--- config.mk ---
export PLATFORM = ihp-sg13g2
export DESIGN_NAME = mode_keys_scanner
export DESIGN_NICKNAME = d
export VERILOG_FILES = /design/src/rtl/mode_keys_scanner.sv
export SDC_FILE = /design/constraint.sdc
export NUM_CORES = 1
export LEC_CHECK = 0
export ABC_AREA = 1
export BUFFER_PORTS_ARGS = -buffer_cell sg13g2_buf_2
export CAP_MARGIN = 20
export CORE_UTILIZATION = 45
export DETAILED_ROUTE_END_ITERATION = 8
export HOLD_SLACK_MARGIN = 0.06
export SLEW_MARGIN = 20
export SYNTH_ARGS = -nofsm -noshare
export SYNTH_HDL_FRONTEND = slang
export SYNTH_SLANG_ARGS = --single-unit
--- constraint.sdc ---
create_clock -name i_clock -period 3.7 [get_ports i_clock]
set_clock_uncertainty 0.1 [all_clocks]
set_input_delay 0.555 -clock i_clock [delete_from_list [all_inputs] [get_ports i_clock]]
set_output_delay 0.555 -clock i_clock [all_outputs]
set_load 0.02 [all_outputs]
--- src/rtl/mode_keys_scanner.sv ---
// mode_keys_scanner
//   Front-panel key scanner for the tape-mode indicator path. It synchronises
//   and debounces the active-low LOAD and SAVE pushbuttons. Each confirmed
//   press steps the matching mode ID, and the ID wraps at MODES-1. A press on
//   one key while the other key is down is a combo: it clears both IDs to 0.
//
// Ports
//   i_clock          system clock (56.84 MHz)
//   i_reset          asynchronous reset, active-high
//   i_key_load_n     LOAD pushbutton, active-low, asynchronous to i_clock
//   i_key_save_n     SAVE pushbutton, active-low, asynchronous to i_clock
//   o_load_mode_id   load mode: 0 = normal_wav, 1 = turbo_tap
//   o_save_mode_id   save mode: 0 = normal_wav, 1 = turbo_tap, 2 = normal_tap
//   o_mode_changed   one-cycle pulse, coincident with a new ID write
//
// Build option
//   MODE_KEYS_AUTOREPEAT_EN : when defined, a held key auto-repeats.
//     The first repeat comes REPEAT_DELAY_CYCLES after the press event.
//     Later repeats follow every REPEAT_PERIOD_CYCLES.
//     With the macro undefined, each press gives exactly one step.
//
// Debug visibility: key_state_q holds both per-key FSM states.
//   Bit field [0] is LOAD and bit field [1] is SAVE.
//   Encoding: 0 IDLE, 1 PRESS_DB, 2 HELD, 3 RELEASE_DB.
module mode_keys_scanner #(
    parameter int DEBOUNCE_CYCLES      = 568400,
    parameter int LOAD_MODES           = 2,
    parameter int SAVE_MODES           = 3,
    parameter int REPEAT_DELAY_CYCLES  = 28420000,
    parameter int REPEAT_PERIOD_CYCLES = 11368000
) (
    input  logic       i_clock,
    input  logic       i_reset,
    input  logic       i_key_load_n,
    input  logic       i_key_save_n,
    output logic [1:0] o_load_mode_id,
    output logic [1:0] o_save_mode_id,
    output logic       o_mode_changed
);

    localparam logic [1:0] ST_IDLE       = 2'd0;
    localparam logic [1:0] ST_PRESS_DB   = 2'd1;
    localparam logic [1:0] ST_HELD       = 2'd2;
    localparam logic [1:0] ST_RELEASE_DB = 2'd3;

    // One counter width serves both the debounce and the hold counters.
    localparam int MAX_DR  = (DEBOUNCE_CYCLES > REPEAT_DELAY_CYCLES) ? DEBOUNCE_CYCLES : REPEAT_DELAY_CYCLES;
    localparam int MAX_CYC = (MAX_DR > REPEAT_PERIOD_CYCLES) ? MAX_DR : REPEAT_PERIOD_CYCLES;
    localparam int CW      = $clog2(MAX_CYC + 1);

    localparam logic [CW-1:0] DB_LAST   = CW'(DEBOUNCE_CYCLES - 1);
    localparam logic [1:0]    LOAD_LAST = 2'(LOAD_MODES - 1);
    localparam logic [1:0]    SAVE_LAST = 2'(SAVE_MODES - 1);

    // Index 0 = LOAD key, index 1 = SAVE key.
    logic [1:0]         sync1_q, sync1_d;
    logic [1:0]         sync2_q, sync2_d;
    logic [1:0]         key_k;
    logic [1:0][1:0]    key_state_q, key_state_d;
    logic [1:0][CW-1:0] db_cnt_q, db_cnt_d;
    logic [1:0]         press_evt;
    logic [1:0]         rep_evt;
    logic [1:0]         busy;
    logic [1:0]         step_evt;
    logic               clear_all;
    logic [1:0]         load_id_q, load_id_d;
    logic [1:0]         save_id_q, save_id_d;
    logic               changed_q, changed_d;

    // Two-flop synchroniser, then invert to an active-high "pressed" level.
    assign sync1_d = {i_key_save_n, i_key_load_n};
    assign sync2_d = sync1_q;
    assign key_k   = ~sync2_q;

    // Per-key debounce FSM. The press event is a Mealy output on the
    // PRESS_DB -> HELD transition, so the ID register updates one cycle later.
    always_comb begin
        for (int i = 0; i < 2; i++) begin
            key_state_d[i[0]] = key_state_q[i[0]];
            db_cnt_d[i[0]]    = db_cnt_q[i[0]];
            press_evt[i[0]]   = 1'b0;
            busy[i[0]]        = (key_state_q[i[0]] == ST_HELD) || (key_state_q[i[0]] == ST_RELEASE_DB);
            case (key_state_q[i[0]])
                ST_IDLE: begin
                    db_cnt_d[i[0]] = '0;
                    if (key_k[i[0]]) key_state_d[i[0]] = ST_PRESS_DB;
                end
                ST_PRESS_DB: begin
                    if (!key_k[i[0]]) begin
                        key_state_d[i[0]] = ST_IDLE;
                        db_cnt_d[i[0]]    = '0;
                    end else if (db_cnt_q[i[0]] == DB_LAST) begin
                        key_state_d[i[0]] = ST_HELD;
                        db_cnt_d[i[0]]    = '0;
                        press_evt[i[0]]   = 1'b1;
                    end else begin
                        db_cnt_d[i[0]] = db_cnt_q[i[0]] + CW'(1);
                    end
                end
                ST_HELD: begin
                    if (!key_k[i[0]]) begin
                        key_state_d[i[0]] = ST_RELEASE_DB;
                        db_cnt_d[i[0]]    = '0;
                    end
                end
                default: begin // ST_RELEASE_DB
                    if (key_k[i[0]]) begin
                        key_state_d[i[0]] = ST_HELD;
                        db_cnt_d[i[0]]    = '0;
                    end else if (db_cnt_q[i[0]] == DB_LAST) begin
                        key_state_d[i[0]] = ST_IDLE;
                        db_cnt_d[i[0]]    = '0;
                    end else begin
                        db_cnt_d[i[0]] = db_cnt_q[i[0]] + CW'(1);
                    end
                end
            endcase
        end
    end

    // Combo: both presses land together, or one key is pressed while the
    // other key is still down (HELD or still debouncing its release).
    assign clear_all = (press_evt[0] & (press_evt[1] | busy[1])) | (press_evt[1] & busy[0]);

`ifdef MODE_KEYS_AUTOREPEAT_EN
    localparam logic [CW-1:0] DLY_LAST = CW'(REPEAT_DELAY_CYCLES - 1);
    localparam logic [CW-1:0] PER_LAST = CW'(REPEAT_PERIOD_CYCLES - 1);

    logic [1:0][CW-1:0] hold_cnt_q, hold_cnt_d;
    logic [1:0]         rep_phase_q, rep_phase_d;  // 0: initial delay, 1: periodic
    logic               combo_lock_q, combo_lock_d;

    // Hold counters run only while a key stays in HELD, the other key is up,
    // and no combo is pending. Any interruption restarts the initial delay.
    always_comb begin
        combo_lock_d = combo_lock_q;
        if (clear_all) begin
            combo_lock_d = 1'b1;
        end else if (key_state_q[0] == ST_IDLE && key_state_q[1] == ST_IDLE) begin
            combo_lock_d = 1'b0;
        end
        for (int i = 0; i < 2; i++) begin
            hold_cnt_d[i[0]]  = hold_cnt_q[i[0]];
            rep_phase_d[i[0]] = rep_phase_q[i[0]];
            rep_evt[i[0]]     = 1'b0;
            if (key_state_q[i[0]] != ST_HELD || key_state_d[i[0]] != ST_HELD ||
                combo_lock_q || busy[~i[0]]) begin
                hold_cnt_d[i[0]]  = '0;
                rep_phase_d[i[0]] = 1'b0;
            end else if (hold_cnt_q[i[0]] == (rep_phase_q[i[0]] ? PER_LAST : DLY_LAST)) begin
                hold_cnt_d[i[0]]  = '0;
                rep_phase_d[i[0]] = 1'b1;
                rep_evt[i[0]]     = 1'b1;
            end else begin
                hold_cnt_d[i[0]] = hold_cnt_q[i[0]] + CW'(1);
            end
        end
    end

    always_ff @(posedge i_clock or posedge i_reset) begin
        if (i_reset) begin
            hold_cnt_q   <= '0;
            rep_phase_q  <= '0;
            combo_lock_q <= 1'b0;
        end else begin
            hold_cnt_q   <= hold_cnt_d;
            rep_phase_q  <= rep_phase_d;
            combo_lock_q <= combo_lock_d;
        end
    end
`else
    assign rep_evt = 2'b00;
`endif

    assign step_evt = press_evt | rep_evt;

    // A clear takes priority over any step, so each register sees at most one
    // write per cycle and only one change pulse is raised.
    always_comb begin
        load_id_d = load_id_q;
        save_id_d = save_id_q;
        changed_d = 1'b0;
        if (clear_all) begin
            load_id_d = 2'd0;
            save_id_d = 2'd0;
            changed_d = 1'b1;
        end else begin
            if (step_evt[0]) load_id_d = (load_id_q == LOAD_LAST) ? 2'd0 : load_id_q + 2'd1;
            if (step_evt[1]) save_id_d = (save_id_q == SAVE_LAST) ? 2'd0 : save_id_q + 2'd1;
            changed_d = |step_evt;
        end
    end

    always_ff @(posedge i_clock or posedge i_reset) begin
        if (i_reset) begin
            sync1_q     <= 2'b11;
            sync2_q     <= 2'b11;
            key_state_q <= {ST_IDLE, ST_IDLE};
            db_cnt_q    <= '0;
            load_id_q   <= 2'd0;
            save_id_q   <= 2'd0;
            changed_q   <= 1'b0;
        end else begin
            sync1_q     <= sync1_d;
            sync2_q     <= sync2_d;
            key_state_q <= key_state_d;
            db_cnt_q    <= db_cnt_d;
            load_id_q   <= load_id_d;
            save_id_q   <= save_id_d;
            changed_q   <= changed_d;
        end
    end

    assign o_load_mode_id = load_id_q;
    assign o_save_mode_id = save_id_q;
    assign o_mode_changed = changed_q;

endmodule

==> reports/results.tsv, run 1 <==
metric	value	unit
outcome	finished, violations left	
failing checks	fanout limit	
utilization after layout	0.5090	
die area	21760	um^2
Metal4 wire length	130	um
Critical path buffers and inverters	1	
First-pass DRT Iterations	4	
wire length on Metal3	3994	um
VDD IR-drop max	0.004836	V
gr usage total	0.05987	
synthesis-stage register bit count	63	
Clock transition at path regs	0.03	ns
cell accounting for the most synthesized area	dfrbpq_1	
share of layout cells above drive strength 1	0.08920	
RSZ-0062 raised after global routing	no	
vias in the first global route	2675	
fmax	0.5514	GHz
hold crit path type	reg2reg	
Worst-Margin Slew	0.5005	ns
Tmin final	1.814	ns
clk sinks	63	
htree depth	4	
Iteration-0 DRC Markers	102	
max-fanout violation count	1	
Syn-to-layout area delta	9.522	%
Core Area	12260	um^2
Mapped Cells	390	
Synth top area share	0.5417	
DR DRC count	0	
Ys Warns	1	
Syn Nets	394	
Final GP Congestion	0.4693	
Max-Cap Viols	0	
arrival time worst endpoint	1.93	ns
# hold bufs at CTS	0	
Top-Level Pins	9	
drt wl/cell	20.45	um
WL final	8710	um
drt via density	5.923	
Syn Std Cell Area	5697	um^2
PostCTS Resize Cnt	0	
CP max stage delay	0.24	ns
CP startpoint kind	register	
CP Max Fanout	5	
antenna cells	0	
Reg area	3086	um^2
critical path required time	3.81	ns
Setup Crit Path Kind	reg2reg	
filler instances	699	
Routed Antenna Nets	0	
DR vias	2523	
Clock Latency Late Sink	0.33	ns
antenna violations before repair	0	
Synth area leaders	dfrbpq_1 (54%), nor2_1 (9.8%), nor3_1 (8.0%)	
Tapcells	0	
setup_tns	0	ns
grt ovf	0	
# rows	29	
largest net degree at the start of global routing	17	
fin. max-slew vios	0	
Num CTS Buffers	17	
Final Setup Violations	0	
hold violation count in the final report	0	
endpoint class of the critical path	register	
Worst path slowest cell	nand4_1	
TritonCTS clock tree	built	
Yosys cell types	23	
Metal2 wire length	4585	um
Mean Syn Cell Area	14.61	um^2
CP top delay family	simple AND/OR/NAND/NOR gates	
leak pwr	404.9	nW
multi-input logic area	2224	um^2
Die H	147.5	um
fin nets	431	
I/O Buffers	8	
Clock Tree Root	buf_4	
initial core utilization	0.4647	
CTS max path bufs	2	
post-DP HPWL	6700	um
Seq/Total Area, Yosys	0.5417	
die width	147.5	um
CP cell instances	inv_2 -> nand3_1 -> nand2_2 -> nor3_2 -> nand4_1 -> nor3_2 -> nand3_1 -> nor3_2 -> nand2_2 -> nand2_2 -> nor2b_2	
period utilisation layout	0.4902	
global-route wire length before repair	14950	um
# Post-CTS Setup Buffers	0	
power per cell area	259.1	nW/um^2
Rel. slew slack	0.8004	
[logic make-up after synthesis]
group / count (synthesis) / synth area share
AOI/OAI and AO/OA: 24 / 0.03853
buffers and inverters: 70 / 0.06783
xor gates and xnor gates: 1 / 0.002548
DFF: 63 / 0.5417
and+or+nand+nor: 232 / 0.3494
[worst reg2reg max path: stages, from the launching register on]
cell,delay (ns)
dfrbpq_1,0.22
inv_2,0.05
nand3_1,0.08
nand2_2,0.11
nor3_2,0.17
nand4_1,0.24
nor3_2,0.17
nand3_1,0.17
nor3_2,0.17
nand2_2,0.09
nand2_2,0.04
nor2b_2,0.10
[flip-flops by register name (all words and copies together), names as in the netlist]
name,count
o_save_mode_id,2
sync1_q,2
o_mode_changed,1
o_load_mode_id,2
key_state_q,4
sync2_q,2
db_cnt_q,50
[cells in the final DEF (no fill, tap or decap), types with 2 or more instances in the layout]
master    Yosys  layout
buf_8         0      16
buf_1         2      12
nor2b_1       9       9
nand3b_1      3       3
and2_1        6       6
buf_2         0       8
nand3_1      14      14
nor4_1        6       6
nor3_1       50      50
o21ai_1       9       9
nand2_1      40      40
a21oi_1      14      14
nor3_2        5       5
dfrbpq_1     63      63
nor2_1       77      77
nand4_1      12      12
inv_1        67      68
nand2b_1      2       2
nand2_2       5       5
[through the flow]
step	setup WS, ns	hold slack [ns]	power [mW]	cell area (um^2)	instances
CTS	1.893	0.09549	1.629	6240	426
finish	1.886	0.09314	1.617	6240	426
detailed placement	1.917	0.08606	1.115	5842	408
global route	1.715	0.1002	1.678	6240	426
global placement	1.937	0.08387	1.112	5842	408
floorplan	1.733	0.08358	1.079	5697	390
[power breakdown]
group / switching [mW] / internal [mW]
registers: 0.0150 / 0.963
clock network: 0.184 / 0.326
logic: 0.0940 / 0.0350
[area by class of cell]
cell class	count	share of cell area
Clock buffer	17	0.06281
Sequential cell	63	0.4946
Clock inverter	1	0.0008723
Inverter	68	0.05961
Multi-Input combinational cell	257	0.3565
Timing Repair Buffer	20	0.02559
[routing by layer]
metal	vias up	track usage	part of all wire
Metal5	-	0	0
Metal4	0	0	0.015
Metal3	33	0.09887	0.46
Metal2	1110	0.1459	0.53
Metal1	1380	-	-
[cells in the mapped netlist]
master / n
nand2b_1: 2
buf_1: 2
nor2_1: 77
and3_1: 1
nand4_1: 12
xor2_1: 1
nor3_1: 50
nor3_2: 5
nand3_1: 14
nor2_2: 1
a22oi_1: 1
nand2_2: 5
nand3b_1: 3
nor2b_2: 1
nor2b_1: 9
a21oi_1: 14
and2_1: 6
o21ai_1: 9
nor4_1: 6
inv_1: 67
inv_2: 1
nand2_1: 40
dfrbpq_1: 63
[path summary, 6_finish.rpt]
| kind | startpoint | end | slack, ns | cells after the start |
|---|---|---|---|---|
| setup / recovery | key_state_q[0] | db_cnt_q[24] | 1.89 | 11 |
| hold / removal | sync1_q[1] | sync2_q[1] | 0.09 | 0 |
| setup reg to reg | key_state_q[0] | db_cnt_q[24] | 1.89 | 11 |
| hold reg to reg | sync1_q[1] | sync2_q[1] | 0.09 | 0 |
| max in group asynchronous | i_reset | db_cnt_q[40] | 2.29 | 5 |
| min in group asynchronous | i_reset | db_cnt_q[2] | 0.44 | 2 |
(Power assumes the default switching activity.)
==> run 2, diff against run 1 <==
PLACE_DENSITY = 0.65   (was not set)
clock period = 1.6 ns   (was 3.7 ns; I/O delays follow)
==> reports/results.tsv, run 2 (synthesis gave the netlist of run 1 again) <==
metric	value	unit
Biggest register	db_cnt_q	
CTS max path bufs	2	
placed instance area	6006	um^2
clk sinks	63	
I/O Buffers	8	
initial core utilization	0.4647	
CP cell instances	nand2_2 -> nor3_2 -> nand3_1 -> nor3_2 -> nand2_1 -> nor2_2 -> nand2b_1 -> nor3_2 -> and2_2 -> nand2_2 -> nand2_2 -> nor2_2	
drt via density	5.761	
fin. max-slew vios	0	
Tapcells	0	
Sw Ratio	0.1847	
Metal4 Use GR	0	
Clock Latency Late Sink	0.33	ns
Rel. slew slack	0.8978	
Tmin final	1.557	ns
final instance area	6644	um^2
fmax	0.6424	GHz
antenna violations before repair	0	
Gate power share	0.093	
First-pass DRT Iterations	4	
period utilisation layout	0.9729	
largest net degree at the start of global routing	17	
post-DP HPWL	6721	um
fin nets	470	
drt wl/cell	19.25	um
hold violation count in the final report	0	
Worst-Margin Slew	0.2564	ns
Clock Tree Root	buf_4	
WL final	8951	um
CP max stage delay	0.20	ns
VDD IR-drop max	0.01567	V
commonest non-fill, non-tap cells in the layout	nor2_1 (72), inv_1 (64), dfrbpq_1 (53), nor3_1 (48), buf_1 (47)	
global-route wire length before repair	15450	um
RSZ-0062 raised after global routing	yes	
Metal3 usage in global routing	0.1018	
power per cell area	572.2	nW/um^2
vias in the first global route	2761	
Die H	147.5	um
Final Setup Violations	0	
Metal2 usage	0.1504	
Tot Pwr	3.802	mW
hold crit path type	in2async	
NetSw	0.7022	mW
outcome	finished, violations left	
biggest regs	db_cnt_q x50, key_state_q x4	
max-fanout violation count	1	
Top-Level Pins	9	
Int Power	3.100	mW
CP startpoint kind	register	
busiest grt layer	Metal2	
die width	147.5	um
commonest non-fill, non-tap cell in the layout	nor2_1	
TritonCTS clock tree	built	
Clock transition at path regs	0.03	ns
DR vias	2679	
CP Max Fanout	3	
Min Hold Slack	0.07944	ns
Clock power frac	0.310	
Iteration-0 DRC Markers	165	
Final GP Congestion	0.4749	
# rows	29	
DR DRC count	0	
share of layout cells above drive strength 1	0.1570	
Routed Antenna Nets	0	
setup slack after layout	0.04339	ns
filler instances	700	
endpoint class of the critical path	register	
arrival time worst endpoint	1.67	ns
leak pwr	379.1	nW
Syn-to-layout area delta	16.62	%
die area	21760	um^2
antenna cells	0	
grt ovf	0	
max reg flops	50	
Max-Cap Viols	0	
Core Area	12260	um^2
pre-CTS setup slack	0.04197	ns
gr usage total	0.06167	
failing checks	fanout limit	
Num CTS Buffers	17	
critical path required time	1.71	ns
Worst path slowest cell	dfrbpq_1	
Setup Crit Path Kind	reg2reg	
Flop pwr share	0.597	
setup_tns	0	ns
htree depth	4	
[run 2: changes by cell type in the layout (fill, tap and decap cells not counted), moves of 4 or more]
cell and delta:
inv_2 +4, dfrbpq_2 +10, nand2_1 -8, inv_1 -4, nor2_2 +5, nand2_2 +8, dfrbpq_1 -10, buf_1 +35
nor2_1 -5
[run 2: final timing paths]
path                                    from      endpoint  slack [ns]  depth (start not counted)
min in group i_clock              sync1_q[1]    sync2_q[1]        0.09                          0
worst max-delay path            db_cnt_q[25]  db_cnt_q[46]        0.04                         12
worst min register to register    sync1_q[1]    sync2_q[1]        0.09                          0
worst max register to register  db_cnt_q[25]  db_cnt_q[46]        0.04                         12
max in group asynchronous            i_reset  db_cnt_q[43]        0.84                          4
worst min-delay path                 i_reset   db_cnt_q[1]        0.08                          2
[run 2: critical path: cells and delay by family, from the launching register on]
kind,cells,cell delay [ns]
and+or+nand+nor,12,1.13
DFF,1,0.20
[run 2: power by group through the flow]
stage	clock, mW	sequential, mW	combinational, mW
floorplan	0	2.27	0.218
global placement	0	2.28	0.315
detailed placement	0	2.28	0.319
CTS	1.20	2.26	0.326
global route	1.27	2.27	0.409
finish	1.18	2.27	0.354
[run 2: layout make-up]
| cell class | count | area (um^2) | share of cell area |
|---|---|---|---|
| Sequential cell | 63 | 3104 | 0.4672 |
| Timing Repair Buffer | 59 | 464.5 | 0.06991 |
| Multi-Input combinational cell | 257 | 2299 | 0.3460 |
| Clock inverter | 1 | 5.443 | 0.0008192 |
| Clock buffer | 17 | 391.9 | 0.05898 |
| Inverter | 68 | 379.2 | 0.05707 |
[run 2: metal layers]
layer / up-vias / share of wire / wire length [um]
Metal1: 1461 / - / -
Metal2: 1174 / 0.54 / 4801
Metal3: 44 / 0.44 / 3969
Metal4: 0 / 0.020 / 180
Metal5: - / 0 / 0
[run 2: stage by stage]
step | instances | util
final | 465 | 0.5420
after CTS | 450 | 0.5249
after floorplan | 390 | -
after global placement | 430 | 0.4899
after global routing | 465 | 0.5420
after detailed placement | 430 | 0.4899
[run 2: repair_timing]
item,in CTS,in global routing
hold buffers,2,0
resized for setup,0,33
setup endpoints to repair,0,15
setup buffers,0,16
endpoints found under the hold margin,2,0
